The PDK used here is ASAP7 with modified .lib files: the timing, capacitance and power values were changed, while the .lef, .gds and wire RC files are unchanged. All results below are for the modified .lib, and differ from what the original PDK gives.

### config.mk
export PLATFORM = asap7
export DESIGN_NAME = stall_ctrl
export DESIGN_NICKNAME = d
export VERILOG_FILES = /design/src/rtl/stall_ctrl_pkg.sv /design/src/rtl/stall_ctrl_md_busy_timer.sv /design/src/rtl/stall_ctrl.sv
export SDC_FILE = /design/constraint.sdc
export NUM_CORES = 1
export LEC_CHECK = 0
export ABC_AREA = 1
export BUFFER_PORTS_ARGS = -buffer_cell BUFx2_ASAP7_75t_R
export CORE_MARGIN = 3
export CORE_UTILIZATION = 35
export CORNER = TC
export DETAILED_ROUTE_END_ITERATION = 16
export HOLD_SLACK_MARGIN = 15.0
export MAX_ROUTING_LAYER = M5
export SLEW_MARGIN = 20
export SYNTH_ARGS = -nofsm -noshare
export SYNTH_HDL_FRONTEND = slang
export SYNTH_SLANG_ARGS = --single-unit
export TC_NLDM_LIB_FILES = /design/modified/asap7sc7p5t_AO_RVT_TT_nldm_211120.lib /design/modified/asap7sc7p5t_INVBUF_RVT_TT_nldm_220122.lib /design/modified/asap7sc7p5t_OA_RVT_TT_nldm_211120.lib /design/modified/asap7sc7p5t_SIMPLE_RVT_TT_nldm_211120.lib /design/modified/asap7sc7p5t_SEQ_RVT_TT_nldm_220123.lib
### constraint.sdc
# times in ps, capacitances in fF
create_clock -name clk -period 680 [get_ports clk]
set_input_delay 68 -clock clk [delete_from_list [all_inputs] [get_ports clk]]
set_output_delay 68 -clock clk [all_outputs]
set_load 0.5 [all_outputs]
### src/rtl/stall_ctrl_pkg.sv
// Shared encodings and constants for the pipeline hazard controller and its mult/div busy timer.
package stall_ctrl_pkg;

    typedef logic [1:0] tuse_t;
    typedef logic [1:0] tnew_t;
    typedef logic [4:0] reg_idx_t;

    localparam tuse_t TUSE_NONE       = 2'd3;
    localparam int    MD_MULT_CYCLES  = 5;
    localparam int    MD_DIV_CYCLES   = 10;
    localparam int    MD_CNT_W        = 4;

    typedef enum logic {
        MD_IDLE = 1'b0,
        MD_BUSY = 1'b1
    } md_state_e;

    // A source operand stalls D when a younger-needed value is still in flight in E or M.
    function automatic logic reg_hazard(
        input reg_idx_t src,
        input tuse_t    tuse,
        input reg_idx_t a3_e,
        input tnew_t    tnew_e,
        input reg_idx_t a3_m,
        input tnew_t    tnew_m
    );
        return (src != 5'd0) && (tuse != TUSE_NONE) &&
               (((src == a3_e) && (tuse < tnew_e)) ||
                ((src == a3_m) && (tuse < tnew_m)));
    endfunction

endpackage

### src/rtl/stall_ctrl_md_busy_timer.sv
// Countdown of the multi-cycle mult/div unit; busy while the loaded cycle count is non-zero.
module md_busy_timer
    import stall_ctrl_pkg::*;
#(
    parameter int MULT_CYCLES = MD_MULT_CYCLES,
    parameter int DIV_CYCLES  = MD_DIV_CYCLES,
    parameter int CNT_W       = MD_CNT_W
) (
    input  logic clk,
    input  logic reset,
    input  logic start,
    input  logic is_div,
    output logic busy
);

    md_state_e        state_q;
    logic [CNT_W-1:0] cnt_q;
    logic [CNT_W-1:0] load_val;

    assign load_val = is_div ? CNT_W'(DIV_CYCLES) : CNT_W'(MULT_CYCLES);

    // A start seen while counting can only follow a flush, so it simply restarts the count.
    // NOTE: state registers use non-blocking assignments so every flop samples pre-edge values.
    always_ff @(posedge clk or posedge reset) begin
        if (reset) begin
            state_q <= MD_IDLE;
            cnt_q   <= '0;
        end else if (start) begin
            state_q <= MD_BUSY;
            cnt_q   <= load_val;
        end else if (state_q == MD_BUSY) begin
            cnt_q <= cnt_q - CNT_W'(1);
            if (cnt_q == CNT_W'(1)) begin
                state_q <= MD_IDLE;
            end
        end
    end

    assign busy = (state_q == MD_BUSY);

endmodule

### src/rtl/stall_ctrl.sv
// Hazard controller for the 5-stage pipeline: Tuse/Tnew data stalls, mult/div busy stalls, stall statistics.
module stall_ctrl
    import stall_ctrl_pkg::*;
#(
    parameter int MULT_CYCLES = MD_MULT_CYCLES,
    parameter int DIV_CYCLES  = MD_DIV_CYCLES,
    parameter int CNT_W       = MD_CNT_W,
    parameter int STAT_W      = 32
) (
    input  logic              clk,
    input  logic              reset,
    input  logic [4:0]        rs_D,
    input  logic [4:0]        rt_D,
    input  logic [1:0]        tuse_rs,
    input  logic [1:0]        tuse_rt,
    input  logic [4:0]        a3_E,
    input  logic [1:0]        tnew_E,
    input  logic [4:0]        a3_M,
    input  logic [1:0]        tnew_M,
    input  logic              md_start_E,
    input  logic              md_is_div_E,
    input  logic              md_use_D,
    output logic              pc_en,
    output logic              ifid_en,
    output logic              idex_clr,
    output logic              md_busy,
    output logic [STAT_W-1:0] stall_cnt
);

    logic              stall_rs;
    logic              stall_rt;
    logic              stall_md;
    logic              stall;
    logic [STAT_W-1:0] stall_cnt_q;
    logic [STAT_W-1:0] stall_cnt_d;

    md_busy_timer #(
        .MULT_CYCLES (MULT_CYCLES),
        .DIV_CYCLES  (DIV_CYCLES),
        .CNT_W       (CNT_W)
    ) u_md_timer (
        .clk    (clk),
        .reset  (reset),
        .start  (md_start_E),
        .is_div (md_is_div_E),
        .busy   (md_busy)
    );

    assign stall_rs = reg_hazard(rs_D, tuse_rs, a3_E, tnew_E, a3_M, tnew_M);
    assign stall_rt = reg_hazard(rt_D, tuse_rt, a3_E, tnew_E, a3_M, tnew_M);
    // The start cycle itself must stall too: busy only rises after the load edge.
    assign stall_md = md_use_D & (md_busy | md_start_E);
    assign stall    = stall_rs | stall_rt | stall_md;

    assign pc_en    = ~stall;
    assign ifid_en  = ~stall;
    assign idex_clr = stall;

    // NOTE: the default assignment first keeps this block free of inferred latches.
    always_comb begin
        stall_cnt_d = stall_cnt_q;
        if (stall && (stall_cnt_q != '1)) begin
            stall_cnt_d = stall_cnt_q + STAT_W'(1);
        end
    end

    always_ff @(posedge clk or posedge reset) begin
        if (reset) begin
            stall_cnt_q <= '0;
        end else begin
            stall_cnt_q <= stall_cnt_d;
        end
    end

    assign stall_cnt = stall_cnt_q;

endmodule
### asap7_excerpts/config.mk
# Some lines of asap7/config.mk
# A value set with ?= is a default, which the design's own settings replace.
export DONT_USE_CELLS          = *x1p*_ASAP7* *xp*_ASAP7*
export DONT_USE_CELLS          += SDF* ICG*
export PLACE_DENSITY ?= 0.60
export MIN_ROUTING_LAYER       ?= M2
export MIN_CLK_ROUTING_LAYER   ?= M4
export MAX_ROUTING_LAYER       ?= M7
### asap7_excerpts/tech.lef
# Some lines of asap7/lef/asap7_tech_1x_201209.lef
LAYER M1
  TYPE ROUTING ;
  DIRECTION VERTICAL ;
  PITCH 0.036 ;
  WIDTH 0.018 ;
END M1
LAYER M2
  TYPE ROUTING ;
  DIRECTION HORIZONTAL ;
  WIDTH 0.018 ;
  PITCH 0.045 0.036 ;
END M2
LAYER M3
  TYPE ROUTING ;
  DIRECTION VERTICAL ;
  PITCH 0.036 ;
  WIDTH 0.018 ;
END M3
LAYER M4
  TYPE ROUTING ;
  DIRECTION HORIZONTAL ;
  PITCH 0.048 ;
  WIDTH 0.024 ;
END M4
LAYER M5
  TYPE ROUTING ;
  DIRECTION VERTICAL ;
  PITCH 0.048 ;
  WIDTH 0.024 ;
END M5
LAYER M6
  TYPE ROUTING ;
  DIRECTION HORIZONTAL ;
  PITCH 0.064 ;
  WIDTH 0.032 ;
END M6
LAYER M7
  TYPE ROUTING ;
  DIRECTION VERTICAL ;
  PITCH 0.064 ;
  WIDTH 0.032 ;
  TYPE ROUTING ;
  DIRECTION VERTICAL ;
END M7
# Some lines of asap7/lef/asap7sc7p5t_28_R_1x_220121a.lef
SITE asap7sc7p5t
  CLASS CORE ;
  SIZE 0.054 BY 0.270 ;
END asap7sc7p5t
### asap7_excerpts/setRC.tcl
# Some lines of asap7/setRC.tcl
# Resistance in kohm and capacitance in fF, per um of wire. Final timing uses extracted values instead.
set_layer_rc -layer M2 -resistance 4.62311E-02 -capacitance 1.84542E-01
set_layer_rc -layer M3 -resistance 3.63251E-02 -capacitance 1.53955E-01
set_layer_rc -layer M4 -resistance 2.03083E-02 -capacitance 1.89434E-01
set_layer_rc -layer M5 -resistance 1.93005E-02 -capacitance 1.71593E-01
set_layer_rc -layer M6 -resistance 1.18619E-02 -capacitance 1.76146E-01
set_layer_rc -layer M7 -resistance 1.25311E-02 -capacitance 1.47030E-01
set_wire_rc -signal -resistance 3.23151E-02 -capacitance 1.73323E-01
set_wire_rc -clock -resistance 5.13971E-02 -capacitance 1.44549E-01
### asap7_excerpts/modified/cells.lib
/* modified .lib (not the original values) */
/* An excerpt, not the whole library; the values are the modified ones that the flow read. Cells:
   for some kinds of gate, the type with the most total area after synthesis of run 1. It also
   covers part of the worst setup path after layout of run 1. Delay tables are given for some arcs
   of that path, cut to the rows and columns near its slews and loads. Where several tables fit an
   arc's edges, the slowest sets its delay; tables that set no delay on this path are left out.
   Further tables are examples, with their first few index points only. All files have the units and
   conditions of the first. Everything else is left out. */
/* /design/modified/asap7sc7p5t_AO_RVT_TT_nldm_211120.lib (modified) */
library (asap7sc7p5t_AO_RVT_TT_nldm_211120) {
  delay_model : table_lookup;
  capacitive_load_unit (1,ff);
  leakage_power_unit : "1pW";
  time_unit : "1ps";
  voltage_unit : "1V";
  nom_voltage : 0.7;
  lu_table_template (delay_template_7x7_x1) {
    variable_1 : input_net_transition;
    variable_2 : total_output_net_capacitance;
  }
  power_lut_template (power_template_7x7_x1) {
    variable_1 : input_transition_time;
    variable_2 : total_output_net_capacitance;
  }
  cell (AOI21x1_ASAP7_75t_R) {
    area : 0.11664;
    leakage_power () {
      value : 151.081;
    }
    pin (Y) {
      direction : output;
      function : "(!A1 * !B) + (!A2 * !B)";
      timing () {
        related_pin : "B";
        timing_sense : negative_unate;
        timing_type : combinational;
        when : "(A1 * !A2)";
        cell_rise (delay_template_7x7_x1) {
          index_1 ("10, 20");
          index_2 ("5.76, 11.52, 23.04");
          values ( \
            "37.6355, 64.2111, 117.136", \
            "41.4366, 68.0825, 120.953" \
          );
        }
      }
      internal_power () {
        related_pin : "B";
        when : "(!A1 * !A2)";
        rise_power (power_template_7x7_x1) {
          index_1 ("5, 10, 20");
          index_2 ("0.36, 0.72, 1.44");
          values ( \
            "0.175023, 0.177747, 0.18107", \
            "0.171059, 0.174446, 0.177511", \
            "0.170878, 0.170836, 0.1719" \
          );
        }
      }
    }
    pin (A1) {
      direction : input;
      capacitance : 1.01239;
    }
    pin (A2) {
      direction : input;
      capacitance : 0.876593;
    }
    pin (B) {
      direction : input;
      capacitance : 1.03228;
    }
  }
}
/* /design/modified/asap7sc7p5t_INVBUF_RVT_TT_nldm_220122.lib (modified) */
library (asap7sc7p5t_INVBUF_RVT_TT_nldm_211120) {
  lu_table_template (delay_template_7x7_x1) {
    variable_1 : input_net_transition;
    variable_2 : total_output_net_capacitance;
  }
  cell (BUFx2_ASAP7_75t_R) {
    area : 0.0729;
    leakage_power () {
      value : 190.996;
    }
    pin (Y) {
      direction : output;
      function : "A";
    }
    pin (A) {
      direction : input;
      capacitance : 0.598392;
    }
  }
  cell (BUFx3_ASAP7_75t_R) {
    area : 0.08748;
    pin (Y) {
      direction : output;
      function : "A";
      timing () {
        related_pin : "A";
        timing_sense : positive_unate;
        timing_type : combinational;
        cell_fall (delay_template_7x7_x1) {
          index_1 ("40, 80, 160");
          index_2 ("11.52, 23.04, 46.08");
          values ( \
            "55.5057, 72.4699, 106.224", \
            "67.9315, 85.0622, 118.83", \
            "85.0396, 102.439, 136.254" \
          );
        }
      }
    }
    pin (A) {
      direction : input;
      capacitance : 0.705141;
    }
  }
  cell (INVx1_ASAP7_75t_R) {
    area : 0.04374;
    leakage_power () {
      value : 49.1124;
    }
    pin (Y) {
      direction : output;
      function : "!A";
      timing () {
        related_pin : "A";
        timing_sense : negative_unate;
        timing_type : combinational;
        cell_fall (delay_template_7x7_x1) {
          index_1 ("20, 40, 80");
          index_2 ("2.88, 5.76");
          values ( \
            "29.0747, 43.7613", \
            "38.8415, 55.3774", \
            "52.4506, 74.4852" \
          );
        }
      }
    }
    pin (A) {
      direction : input;
      capacitance : 0.669522;
    }
  }
}
/* /design/modified/asap7sc7p5t_OA_RVT_TT_nldm_211120.lib (modified) */
library (asap7sc7p5t_OA_RVT_TT_nldm_211120) {
  lu_table_template (delay_template_7x7_x1) {
    variable_1 : input_net_transition;
    variable_2 : total_output_net_capacitance;
  }
  cell (OA21x2_ASAP7_75t_R) {
    area : 0.10206;
    pin (Y) {
      direction : output;
      function : "(A1 * B) + (A2 * B)";
      timing () {
        related_pin : "A1";
        timing_sense : positive_unate;
        timing_type : combinational;
        cell_fall (delay_template_7x7_x1) {
          index_1 ("40, 80");
          index_2 ("1.44, 2.88, 5.76");
          values ( \
            "40.2985, 44.6695, 51.9057", \
            "48.8751, 53.5246, 61.005" \
          );
        }
      }
    }
    pin (A1) {
      direction : input;
      capacitance : 0.538043;
    }
    pin (A2) {
      direction : input;
      capacitance : 0.567344;
    }
    pin (B) {
      direction : input;
      capacitance : 0.555474;
    }
  }
  cell (OAI21x1_ASAP7_75t_R) {
    area : 0.11664;
    leakage_power () {
      value : 126.077;
    }
    pin (Y) {
      direction : output;
      function : "(!A1 * !A2) + (!B)";
    }
    pin (A1) {
      direction : input;
      capacitance : 1.07903;
    }
    pin (A2) {
      direction : input;
      capacitance : 0.923922;
    }
    pin (B) {
      direction : input;
      capacitance : 1.21317;
    }
  }
}
/* /design/modified/asap7sc7p5t_SIMPLE_RVT_TT_nldm_211120.lib (modified) */
library (asap7sc7p5t_SIMPLE_RVT_TT_nldm_211120) {
  lu_table_template (delay_template_7x7_x1) {
    variable_1 : input_net_transition;
    variable_2 : total_output_net_capacitance;
  }
  power_lut_template (power_template_7x7_x1) {
    variable_1 : input_transition_time;
    variable_2 : total_output_net_capacitance;
  }
  cell (AND2x2_ASAP7_75t_R) {
    area : 0.08748;
    leakage_power () {
      value : 139.301;
    }
    pin (Y) {
      direction : output;
      function : "(A * B)";
      timing () {
        related_pin : "A";
        timing_sense : positive_unate;
        timing_type : combinational;
        cell_rise (delay_template_7x7_x1) {
          index_1 ("5, 10, 20");
          index_2 ("1.44, 2.88");
          values ( \
            "33.3567, 39.5077", \
            "35.436, 41.5684", \
            "39.3989, 45.5207" \
          );
        }
      }
    }
    pin (A) {
      direction : input;
      capacitance : 0.478493;
    }
    pin (B) {
      direction : input;
      capacitance : 0.521059;
    }
  }
  cell (NAND2x1_ASAP7_75t_R) {
    area : 0.08748;
    leakage_power () {
      value : 77.5502;
    }
    pin (Y) {
      direction : output;
      function : "(!A) + (!B)";
    }
    pin (A) {
      direction : input;
      capacitance : 1.01989;
    }
    pin (B) {
      direction : input;
      capacitance : 1.02004;
    }
  }
  cell (NAND2x2_ASAP7_75t_R) {
    area : 0.1458;
    pin (Y) {
      direction : output;
      function : "(!A) + (!B)";
      timing () {
        related_pin : "B";
        timing_sense : negative_unate;
        timing_type : combinational;
        cell_fall (delay_template_7x7_x1) {
          index_1 ("160, 320");
          index_2 ("2.88, 5.76, 11.52");
          values ( \
            "36.2968, 52.2523, 76.4444", \
            "43.2408, 64.7873, 98.0617" \
          );
        }
      }
    }
    pin (A) {
      direction : input;
      capacitance : 1.97971;
    }
    pin (B) {
      direction : input;
      capacitance : 2.10071;
    }
  }
  cell (NOR2x1_ASAP7_75t_R) {
    area : 0.08748;
    leakage_power () {
      value : 68.9328;
    }
    pin (Y) {
      direction : output;
      function : "(!A * !B)";
      timing () {
        related_pin : "A";
        timing_sense : negative_unate;
        timing_type : combinational;
        cell_rise (delay_template_7x7_x1) {
          index_1 ("5, 10, 20");
          index_2 ("0.72, 1.44");
          values ( \
            "15.9534, 20.7761", \
            "18.538, 23.3987", \
            "22.6415, 28.0503" \
          );
        }
      }
    }
    pin (A) {
      direction : input;
      capacitance : 1.08147;
    }
    pin (B) {
      direction : input;
      capacitance : 1.09855;
    }
  }
  cell (OR3x1_ASAP7_75t_R) {
    area : 0.08748;
    leakage_power () {
      value : 82.9807;
    }
    pin (Y) {
      direction : output;
      function : "(A) + (B) + (C)";
      timing () {
        related_pin : "A";
        timing_sense : positive_unate;
        timing_type : combinational;
        cell_rise (delay_template_7x7_x1) {
          index_1 ("5, 10");
          index_2 ("0.72, 1.44");
          values ( \
            "21.0214, 25.8567", \
            "23.669, 28.4951" \
          );
        }
      }
    }
    pin (A) {
      direction : input;
      capacitance : 0.556018;
    }
    pin (B) {
      direction : input;
      capacitance : 0.519878;
    }
    pin (C) {
      direction : input;
      capacitance : 0.520147;
    }
  }
  cell (TIEHIx1_ASAP7_75t_R) {
    area : 0.04374;
    leakage_power () {
      value : 1.13111;
    }
    pin (H) {
      direction : output;
      function : "1";
    }
  }
  cell (XOR2x2_ASAP7_75t_R) {
    area : 0.16038;
    leakage_power () {
      value : 315.869;
    }
    pin (Y) {
      direction : output;
      function : "(A * !B) + (!A * B)";
      timing () {
        related_pin : "A";
        timing_sense : positive_unate;
        timing_type : combinational;
        when : "!B";
        cell_rise (delay_template_7x7_x1) {
          index_1 ("5, 10, 20");
          index_2 ("1.44, 2.88");
          values ( \
            "24.8611, 29.0774", \
            "26.163, 30.3765", \
            "28.5771, 32.7709" \
          );
        }
      }
      internal_power () {
        related_pin : "B";
        when : "!A";
        rise_power (power_template_7x7_x1) {
          index_1 ("5, 10");
          index_2 ("1.44, 2.88, 5.76");
          values ( \
            "0.219845, 0.226721, 0.23551", \
            "0.216734, 0.223989, 0.2329" \
          );
        }
      }
    }
    pin (A) {
      direction : input;
      capacitance : 0.911629;
    }
    pin (B) {
      direction : input;
      capacitance : 0.962311;
    }
  }
}
/* /design/modified/asap7sc7p5t_SEQ_RVT_TT_nldm_220123.lib (modified) */
library (asap7sc7p5t_SEQ_RVT_TT_nldm_220123) {
  lu_table_template (delay_template_7x7) {
    variable_1 : input_net_transition;
    variable_2 : total_output_net_capacitance;
  }
  power_lut_template (passive_power_template_7x1) {
    variable_1 : input_transition_time;
  }
  cell (DFFASRHQNx1_ASAP7_75t_R) {
    area : 0.37908;
    leakage_power () {
      value : 424.176;
    }
    pin (QN) {
      direction : output;
      function : "IQN";
      timing () {
        related_pin : "CLK";
        timing_sense : non_unate;
        timing_type : rising_edge;
        cell_rise (delay_template_7x7) {
          index_1 ("10, 20, 40");
          index_2 ("0.72, 1.44, 2.88");
          values ( \
            "86.4074, 94.8588, 108.771", \
            "91.8767, 100.356, 114.253", \
            "100.971, 109.424, 123.339" \
          );
        }
      }
    }
    pin (CLK) {
      direction : input;
      capacitance : 0.583253;
      internal_power () {
        when : "(!D * !RESETN * !SETN * !QN)";
        rise_power (passive_power_template_7x1) {
          index_1 ("5, 10");
          values ( \
            "0.226962, 0.224492" \
          );
        }
      }
    }
    pin (D) {
      direction : input;
      capacitance : 0.707716;
    }
    pin (RESETN) {
      direction : input;
      capacitance : 0.932135;
    }
    pin (SETN) {
      direction : input;
      capacitance : 1.36011;
    }
    ff (IQN,IQNN) {
      clear : "!SETN";
      clocked_on : "CLK";
      next_state : "!D";
      preset : "!RESETN";
    }
  }
}
Results with the modified .lib:
Cells and area after synthesis of run 1, for the excerpt's cell types
- cells by type (cell type ; count ; total area (um2)):
    DFFASRHQNx1 ; 37 ; 14.026
    AOI21x1 ; 52 ; 6.065
    XOR2x2 ; 35 ; 5.613
    NAND2x1 ; 37 ; 3.237
    OAI21x1 ; 27 ; 3.149
    INVx1 ; 52 ; 2.274
    NOR2x1 ; 23 ; 2.012
    NAND2x2 ; 6 ; 0.875
    BUFx2 ; 8 ; 0.583
    OR3x1 ; 6 ; 0.525
    OA21x2 ; 5 ; 0.510
    BUFx3 ; 3 ; 0.262
    AND2x2 ; 2 ; 0.175
    TIEHIx1 ; 1 ; 0.044
    types not in the excerpt (19) ; 58 ; 7.436
    total ; 352 ; 46.787

Cell delays on the worst setup path of the routed design of run 1
Loads are pin plus wire capacitance. Wire resistance can move a delay away from a plain table lookup.
- path type: flip-flop to output port
- launch clock arrival: 81.6 ps
- arc by arc (cell type ; arc ; edge in and out ; wire delay to the input (ps) ; input transition (ps) ; output load (fF) ; cell delay (ps) ; arrival at the output (ps)):
    DFFASRHQNx1 ; CLK -> QN ; rise -> rise ; 0.0 ; 37.0 ; 2.74 ; 120.4 ; 202.0
    INVx1 ; A -> Y ; rise -> fall ; 0.4 ; 62.8 ; 3.14 ; 48.2 ; 250.6
    OA21x2 ; A1 -> Y ; fall -> fall ; 0.3 ; 56.3 ; 1.41 ; 43.7 ; 294.5
    AOI21x1 ; B -> Y ; fall -> rise ; 0.2 ; 15.3 ; 15.94 ; 84.2 ; 378.9
    NAND2x2 ; B -> Y ; rise -> fall ; 3.3 ; 179.2 ; 10.28 ; 72.2 ; 454.4
    BUFx3 ; A -> Y ; fall -> fall ; 2.1 ; 103.5 ; 13.51 ; 74.6 ; 531.1
    BUFx2 ; A -> Y ; fall -> fall ; 1.7 ; 53.2 ; 0.82 ; 42.9 ; 575.7
- arrival: 575.8 ps
- data required time: 612.0 ps
- slack: 36.2 ps

Results with the modified .lib:
==> flow_summary_export.csv, run 1 <==
group,metric,value,unit
floorplan,dieArea,308,um^2
drt,num_vias,3201,
synth,synth-compound-area-share,24.9,%
setup_path,slowest_delay,120,ps
drt,first_pass_iters,4,
power,powerDensity,7320,nW/um^2
global_route,gr-total-overflow,0,
sta,maxSlewHeadroom,41.9,%
synth,synth.yosys.seq_area_share,30.0,%
drt,ant_nets,0,
synth,yosysTopAreaCell,"DFFASRHQNx1",
sta,timing.final.crit_period,644,ps
global_route,grt_pass1_vias,3166,
floorplan,die_y,17.6,um
final_layout,diodes,0,
drt,wl_per_cell,1.96,um
floorplan,initial_core_util,36.7,%
synth,ys_types,33,
synth,synth-seq-cells,37,
synth,synth_xor_area_share,13.7,%
cts,clkLatencyLatePin,82,ps
setup_path,path_cells,"INVx1 > OA21x2 > AOI21x1 > NAND2x2 > BUFx3 > BUFx2",
synth,postSynthCellCount,352,
cts,cts_buffer_depth,2,
drt,drt-total-wl,1.06,mm
setup_path,required,612,ps
drt,drc_errors,0,
outcome,status,"finished, final reports clean",
sta,finalHoldViolations,0,
power,p_leak,48.2,nW
cts,htreeDepth,2,
synth,synth_comb_area_leader,"compound AO/OA/AOI/OAI gates",
drt,wl_m4,171,um
global_route,grt_pass1_wl,1.65,mm
synth,synthSimpleGateAreaFrac,22.4,%
placement,io_buffers,68,
sta,slew_violations,0,
sta,tns,0,ps
drt,routed_via_density,5.93,
final_layout,syn_to_final_growth,19.6,%
cts,cts.clk_slew.worst_paths,37,ps
cts,clock-sinks,37,
synth,synth.top_cell.area_share,30.0,%
drt,wl_m3,480,um
final_layout,drive_gt1_share,34.9,%
synth,synth_area,46.8,um^2
cts,cts_tree,"built",
synth,synth_common_cells,"AOI21x1, INVx1, DFFASRHQNx1, NAND2x1, XOR2x2",
sta,fmax,1550,MHz
sta,setup_viol,0,
global_route,track_usage,5.50,%
power,finalPower,0.410,mW
drt,wl_m2,383,um
setup_path,path_max_fanout,14,
floorplan,ios,69,
min_path,hold_class,"input port to asynchronous set/reset pin",
setup_path,critical-path-top-delay-family,"buffers and inverters",
placement,dp_hpwl,896,um
cts,cts_setup_buffers,0,
sta,fin_crit_sh,94.7,%
global_route,grt_max_degree,38,
sta,skew,5.34,ps
setup_path,worst-setup-path-type,"flop to output pin",
setup_path,arrival,576,ps
synth,yosys_warnings,1,
power,peakVddDrop,1.99,mV
final_layout,fillers,659,
drt,first_iter_violations,68,
final_layout,nNetsFinal,490,
setup_path,crit_buf_inv,3,
floorplan,die_w,17.6,um
cts,numCtsBuffers,5,
floorplan,num_rows,41,
placement,place_congestion,0.590,
setup_path,cp-end-kind,"output pin",
setup_path,critPathSlowestCell,"DFFASRHQNx1",
synth,ys_async_sr_fraction,100,%
synth,ys_top_cells_by_area,"DFFASRHQNx1, AOI21x1, XOR2x2, NAND2x1, OAI21x1",
sta,worst_pin_slew,186,ps
cts,ctsRootBufferMaster,"BUFx4",
final_layout,final_core_util,44.0,%
setup_path,cp-start-kind,"flop",
synth,dominantRegCellSynth,"DFFASRHQNx1",
sta,rsz0062_at_grt,"no",
synth,synthAdderAreaFrac,0,%
flow_run,cap_violations,0,
floorplan,coreArea,127,um^2
synth,avgSynthCellArea,0.133,um^2
==> worst register-to-register path: stages (launching register included) <==
cell and delay [ps]:
DFFASRHQNx1 139, NOR2x2 56, NAND2x2 43, INVx1 48, NAND2x1 49, NOR2x1 61, NAND3x1 84, AOI21x1 30
OAI21x1 19, XOR2x2 30
==> kinds of logic (layout without fill, tap and decap cells) <==
logic type | Yosys count | in the layout
xor gates and xnor gates | 40 | 40
and+or+nand+nor | 97 | 97
buffers and inverters | 75 | 145
other | 1 | 37
AOI/OAI and AO/OA | 102 | 102
DFF | 37 | 37
==> final timing paths <==
check,startpoint,endpoint,slack (ps),depth (start not counted)
worst min-delay path,reset,u_md_timer.cnt_q[3],25,3
max in group asynchronous,reset,stall_cnt[5],600,3
worst max register to register,stall_cnt[0],stall_cnt[25],98,9
worst max-delay path,u_md_timer.busy,idex_clr,36,6
worst min register to register,stall_cnt[29],stall_cnt[29],111,3
min in group clk,md_is_div_E,u_md_timer.cnt_q[3],34,4
==> per-layer routing <==
metal  track usage [%]  vias to the layer above  part of all wire (%)
M4                3.58                       28                    16
M6                   -                        0                     0
M3                8.07                      130                    45
M2                8.24                     1756                    36
M1                   -                     1287                     -
M5               0.814                        0                   1.9
M7                   -                        -                     0
==> power breakdown <==
group          total [mW]  switching [mW]  internal, mW
Sequential          0.114          0.0301        0.0839
Combinational       0.248           0.142         0.106
Clock              0.0474          0.0267        0.0207
Total               0.410           0.199         0.211
==> state kept, by name, summed over array words and instances (netlist names) <==
| signal | flops |
|---|---|
| stall_cnt | 32 |
| u_md_timer.busy | 1 |
| u_md_timer.cnt_q | 4 |
==> what timing repair did <==
item / 4_1_cts / 5_1_grt
hold buffers: 1 / 0
hold endpoints to repair: 1 / 0
gates resized for setup: 1 / 0
endpoints found under the setup margin: 3 / 0
==> layout make-up <==
class | instances | area [um^2] | share of cell area, %
clock buffer | 7 | 0.700 | 1.25
clock inverter | 1 | 0.0875 | 0.156
inverter | 63 | 3.08 | 5.50
multi-input combinational | 239 | 28.6 | 51.1
sequential | 37 | 14.0 | 25.1
tap | 82 | 2.39 | 4.27
tie | 37 | 1.62 | 2.89
timing repair buffer | 74 | 5.47 | 9.77
==> layout by cell type (no fill, tap or decap) <==
cell / synthesis / layout
NAND3x2: 3 / 3
OR2x2: 2 / 2
NOR2x1: 23 / 23
OR4x1: 4 / 4
OA21x2: 5 / 5
INVx3: 4 / 4
AO221x1: 1 / 1
XOR2x2: 35 / 35
AO32x1: 1 / 1
INVx4: 3 / 4
DFFASRHQNx1: 37 / 37
INVx1: 52 / 51
BUFx4f: 0 / 1
OAI21x1: 27 / 27
NOR2x2: 5 / 5
NAND3x1: 6 / 6
NAND2x2: 6 / 7
NOR3x2: 1 / 1
BUFx3: 3 / 5
AND3x1: 1 / 1
OAI22x1: 1 / 1
AOI21x1: 52 / 52
OR3x1: 6 / 6
INVx2: 4 / 5
NAND2x1: 37 / 36
XNOR2x2: 5 / 5
BUFx2: 8 / 70
AO22x1: 3 / 3
AOI211x1: 1 / 1
AO21x1: 11 / 11
BUFx4: 0 / 5
TIEHIx1: 1 / 37
AND2x2: 2 / 2
OR4x2: 1 / 1
==> metrics by stage <==
step	area (um^2)	hold slack (ps)	setup slack, ps	instances
floorplan	48.4	109	157	388
global placement	55.1	113	94.8	531
detailed placement	55.1	114	89.8	531
CTS	56.0	28.1	31.5	540
global route	56.0	26.1	14.4	540
finish	56.0	25.4	36.2	540
Note: power is estimated with default switching activity, not from simulation.
==> run 2, diff against run 1 <==
--- a/config.mk
+++ b/config.mk
@@ -6,11 +6,12 @@
 export NUM_CORES = 1
 export LEC_CHECK = 0
 export ABC_AREA = 1
-export BUFFER_PORTS_ARGS = -buffer_cell BUFx2_ASAP7_75t_R
+export CORE_ASPECT_RATIO = 2
 export CORE_MARGIN = 3
 export CORE_UTILIZATION = 35
 export CORNER = TC
 export DETAILED_ROUTE_END_ITERATION = 16
+export DONT_BUFFER_PORTS = 1
 export HOLD_SLACK_MARGIN = 15.0
 export MAX_ROUTING_LAYER = M5
 export SLEW_MARGIN = 20
Results with the modified .lib:
==> run 2 against run 1 <==
Clock-buffer cell count is 1 lower. Worst setup slack better by 20 ps. Wire length grew 3.4%. Clock skew grew 1.8 ps. First-iteration DRC count shrank 5.9%. Via count down 6.6%. Critical path depth down 1. Hold slack lost 1.3 ps. Utilization is 3.5 points lower. Combinational power shrank 11%.
==> flow_summary_export.csv, run 2 (synthesized netlist as in run 1, its figures left out) <==
group,metric,value,unit
floorplan,num_rows,59,
setup_path,worst-setup-path-type,"flop to output pin",
cts,ctsRootBufferMaster,"BUFx4",
final_layout,register_area,14.0,um^2
cts,cts_tree,"built",
final_layout,syn_to_final_growth,11.7,%
final_layout,diodes,0,
setup_path,arrival,556,ps
final_layout,largest_reg_flops,32,
cts,cts-resized-gates,0,
sta,fmax,1600,MHz
sta,finalHoldViolations,0,
placement,place_congestion,0.606,
final_layout,drive_gt1_share,23.9,%
cts,cts.clk_slew.worst_paths,41,ps
floorplan,die_y,22.4,um
sta,slew_violations,0,
setup_path,r2r_slack,80,ps
final_layout,fillers,673,
floorplan,die_w,14.2,um
global_route,grt_max_degree,38,
cts,clock-sinks,37,
setup_path,required,612,ps
global_route,grt_pass1_vias,3038,
drt,drc_errors,0,
sta,timing.final.crit_period,624,ps
final_layout,final_common_cell,"AOI21x1",
global_route,grt_pass1_wl,1.66,mm
cts,clkLatencyLatePin,84,ps
sta,worst_pin_slew,193,ps
outcome,status,"finished, final reports clean",
floorplan,ios,69,
drt,first_pass_iters,4,
drt,num_vias,2991,
sta,setup_viol,0,
sta,tns,0,ps
setup_path,reg2reg_from,"stall_cnt[0]",
placement,dp_hpwl,927,um
drt,routed_via_density,5.85,
cts,htreeDepth,2,
sta,fin_crit_sh,91.7,%
cts,cts_buffer_depth,2,
floorplan,dieArea,317,um^2
placement,io_buffers,0,
floorplan,initial_core_util,36.3,%
min_path,hold_class,"input port to asynchronous set/reset pin",
setup_path,path_max_fanout,14,
sta,rsz0062_at_grt,"no",
power,peakVddDrop,1.71,mV
final_layout,layout_common_cells,"AOI21x1, INVx1, NAND2x1, DFFASRHQNx1, TIEHIx1",
sta,skew,7.13,ps
sta,hold-worst-slack,24.1,ps
setup_path,rr_endpoint,"stall_cnt[25]",
sta,maxSlewHeadroom,39.5,%
setup_path,cp-start-kind,"flop",
floorplan,coreArea,129,um^2
final_layout,nNetsFinal,425,
drt,wl_per_cell,2.14,um
cts,numCtsBuffers,5,
drt,ant_nets,0,
global_route,track_usage,5.52,%
flow_run,cap_violations,0,
setup_path,reg2reg_depth,9,
drt,drt-total-wl,1.09,mm
power,powerDensity,7320,nW/um^2
global_route,gr-total-overflow,0,
drt,first_iter_violations,64,
final_layout,multiInputGateArea,28.5,um^2
power,finalPower,0.382,mW
power,p_leak,40.5,nW
setup_path,cp-end-kind,"output pin",
run 2: changes by cell type in the layout (fill, tap and decap cells not counted), sizes merged:
cell  before  now
INV       64   65
BUF       81   15
run 2: metrics by stage:
stage          cell area [um^2]  std cells  util [%]  setup slack (ps)
3_5_place_dp               51.1        499      39.6              93.3
2_1_floorplan              48.4        388         -               157
4_1_cts                    52.3        511      40.5              45.0
3_3_place_gp               51.1        499      39.6              89.6
5_1_grt                    52.3        511      40.5              16.3
6_report                   52.3        511      40.5              56.3
run 2: repair_timing:
item,4_1_cts,5_1_grt
endpoints found under the hold margin,42,0
endpoints found under the setup margin,0,0
hold buffers,4,0
setup buffers,0,0
run 2: worst max-delay path, stage by stage, from the launching register on:
cell and delay, ps:
DFFASRHQNx1 117, INVx1 48, OA21x2 43, AOI21x1 78, NAND2x1 100, BUFx3 83
run 2: power by group:
part | switching [mW] | internal, mW
Combinational | 0.136 | 0.0839
Clock | 0.0288 | 0.0198
Sequential | 0.0302 | 0.0839
run 2: metal layers:
layer / wire (um) / GRT usage, % / up-vias
M7: 0 / - / -
M6: 0 / - / 0
M5: 32 / 1.33 / 0
M4: 182 / 3.56 / 35
M3: 599 / 9.69 / 159
M2: 277 / 5.95 / 1641
M1: - / - / 1156
run 2: worst max-delay path by stage:
stage | start | end | depth (start not counted)
2_1_floorplan | stall_cnt[0] | stall_cnt[4] | 9
3_3_place_gp | stall_cnt[0] | stall_cnt[25] | 9
3_5_place_dp | stall_cnt[0] | stall_cnt[25] | 9
4_1_cts | u_md_timer.busy | ifid_en | 5
5_1_grt | u_md_timer.busy | ifid_en | 5
6_report | u_md_timer.busy | idex_clr | 5
run 2: layout make-up:
class | count | area share [%]
inverters | 63 | 5.89
clock buffers | 6 | 1.20
well taps | 118 | 6.58
tie cells | 37 | 3.10
clock inverters | 2 | 0.363
multi-input cells | 239 | 54.6
flip-flops and latches | 37 | 26.8
repair buffers | 9 | 1.40
==> run 3, diff against run 2 <==
--- a/config.mk
+++ b/config.mk
@@ -14,6 +14,7 @@
 export DONT_BUFFER_PORTS = 1
 export HOLD_SLACK_MARGIN = 15.0
 export MAX_ROUTING_LAYER = M5
+export RECOVER_POWER = 50
 export SLEW_MARGIN = 20
 export SYNTH_ARGS = -nofsm -noshare
 export SYNTH_HDL_FRONTEND = slang
Results with the modified .lib:
==> run 3 against run 2 <==
Sequential power about the same. Critical endpoint unchanged. First-iteration DRC count did not move. Non-clock buffer count unchanged. Die area stayed put. Sequential cell count is the same. Clock skew stayed put.
==> flow_summary_export.csv, run 3 (synthesized netlist as in run 1, its figures left out) <==
group,metric,value,unit
final_layout,nNetsFinal,425,
final_layout,final_area,52.0,um^2
final_layout,largest_reg_flops,32,
setup_path,path_max_fanout,14,
drt,first_pass_iters,4,
floorplan,initial_core_util,36.3,%
global_route,gr-total-overflow,0,
drt,ant_nets,0,
floorplan,coreArea,129,um^2
sta,tns,0,ps
sta,worst_pin_slew,279,ps
global_route,grt_max_degree,38,
power,clkPwrFrac,12.8,%
power,powerDensity,7290,nW/um^2
power,switching_power,0.192,mW
setup_path,critPathSlowestCell,"DFFASRHQNx1",
sta,maxSlewHeadroom,12.9,%
sta,skew,7.13,ps
cts,cts_tree,"built",
floorplan,ios,69,
placement,dp_worst_setup_slack,93.3,ps
power,seq_power_share,29.4,%
power,p_comb_share,57.8,%
placement,io_buffers,0,
sta,rsz0062_at_grt,"no",
setup_path,cp-end-kind,"output pin",
final_layout,final_common_cell,"INVx1",
setup_path,cp-start-kind,"flop",
placement,dp.cells,499,
setup_path,required,612,ps
cts,cts.clk_slew.worst_paths,36,ps
floorplan,die_y,22.4,um
placement,placed_area,51.1,um^2
drt,first_iter_violations,64,
cts,clkLatencyLatePin,84,ps
final_layout,drive_gt1_share,21.4,%
cts,htreeDepth,2,
cts,ctsRootBufferMaster,"BUFx4",
setup_path,crit_buf_inv,2,
sta,worst_slack,56.3,ps
outcome,status,"finished, final reports clean",
final_layout,layout.cells.non_filler,511,
cts,clock-sinks,37,
power,p_int,0.187,mW
min_path,hold_class,"input port to flop",
setup_path,slowest_delay,117,ps
power,peakVddDrop,1.71,mV
drt,wl_per_cell,2.14,um
setup_path,path_cells,"INVx1 > OA21x2 > AOI21x1 > NAND2x1 > BUFx3",
floorplan,die_w,14.2,um
global_route,grt_pass1_wl,1.66,mm
floorplan,dieArea,317,um^2
final_layout,diodes,0,
sta,finalHoldViolations,0,
sta,slew_violations,0,
sta,fin_crit_sh,91.7,%
power,sw_frac_of_total,50.7,%
drt,drc_errors,0,
drt,num_vias,2991,
setup_path,arrival,556,ps
global_route,track_usage,5.52,%
drt,drt-total-wl,1.09,mm
cts,numCtsBuffers,5,
global_route,grt_pass1_vias,3038,
placement,dp_hpwl,927,um
setup_path,worst-setup-path-type,"flop to output pin",
final_layout,syn_to_final_growth,11.2,%
setup_path,critical-path-top-delay-family,"buffers and inverters",
cts,cts_buffer_depth,2,
floorplan,num_rows,59,
flow_run,cap_violations,0,
cts,cts-resized-gates,0,
sta,timing.final.crit_period,624,ps
power,p_leak,39.9,nW
sta,setup_viol,0,
sta,fmax,1600,MHz
placement,place_congestion,0.606,
final_layout,layout_common_cells,"INVx1, AOI21x1, NAND2x1, DFFASRHQNx1, TIEHIx1",
drt,routed_via_density,5.85,
## run 3: changes by cell type in the layout (fill, tap and decap cells not counted)
cell / previous run / this run
INVx3: 4 / 0
INVx4: 4 / 3
INVx2: 5 / 0
BUFx3: 5 / 4
BUFx2: 4 / 5
INVx1: 51 / 61
## run 3: layout make-up
type	count	area (um^2)
clock inverter	2	0.190
multi-input combinational	239	28.5
tap	118	3.44
inverter	63	2.84
clock buffer	6	0.627
tie	37	1.62
timing repair buffer	9	0.714
sequential	37	14.0
fill	677	77.0
## run 3: what timing repair did
| action | CTS | global route |
|---|---|---|
| endpoints found under the hold margin | 42 | 0 |
| hold buffers | 4 | 0 |
| setup buffers | 0 | 0 |
## run 3: tightest hold or removal path, cell delays in order
cell and delay [ps]:
BUFx2 31, AO21x1 26, AO22x1 24
## run 3: layer usage
layer / up-vias / wire (um) / global-route usage, %
M5: 0 / 32 / 1.33
M1: 1156 / - / -
M6: 0 / 0 / -
M7: - / 0 / -
M2: 1641 / 277 / 5.95
M4: 35 / 182 / 3.56
M3: 159 / 599 / 9.69
## run 3: final timing paths
path,end,from,cells after the start,slack (ps)
min in group asynchronous,stall_cnt[28],reset,3,48
max in group asynchronous,stall_cnt[14],reset,3,564
max,idex_clr,u_md_timer.busy,5,56
min,u_md_timer.cnt_q[2],md_start_E,3,36
max reg2reg,stall_cnt[25],stall_cnt[0],9,80
min reg2reg,stall_cnt[15],stall_cnt[15],1,107
## run 3: power groups by stage
stage | sequential, mW | combinational (mW) | clock, mW
after floorplan | 0.113 | 0.203 | 0
after global placement | 0.116 | 0.221 | 0
after detailed placement | 0.117 | 0.222 | 0
after CTS | 0.114 | 0.224 | 0.0498
after global routing | 0.114 | 0.234 | 0.0519
final | 0.112 | 0.219 | 0.0486
## run 3: metrics by stage
stage / hold WS [ps] / utilization, % / total power [mW]
finish: 36.1 / 40.3 / 0.379
global route: 31.2 / 40.3 / 0.399
CTS: 26.7 / 40.5 / 0.388
detailed placement: 73.3 / 39.6 / 0.339
global placement: 73.4 / 39.6 / 0.337
floorplan: 109 / - / 0.315
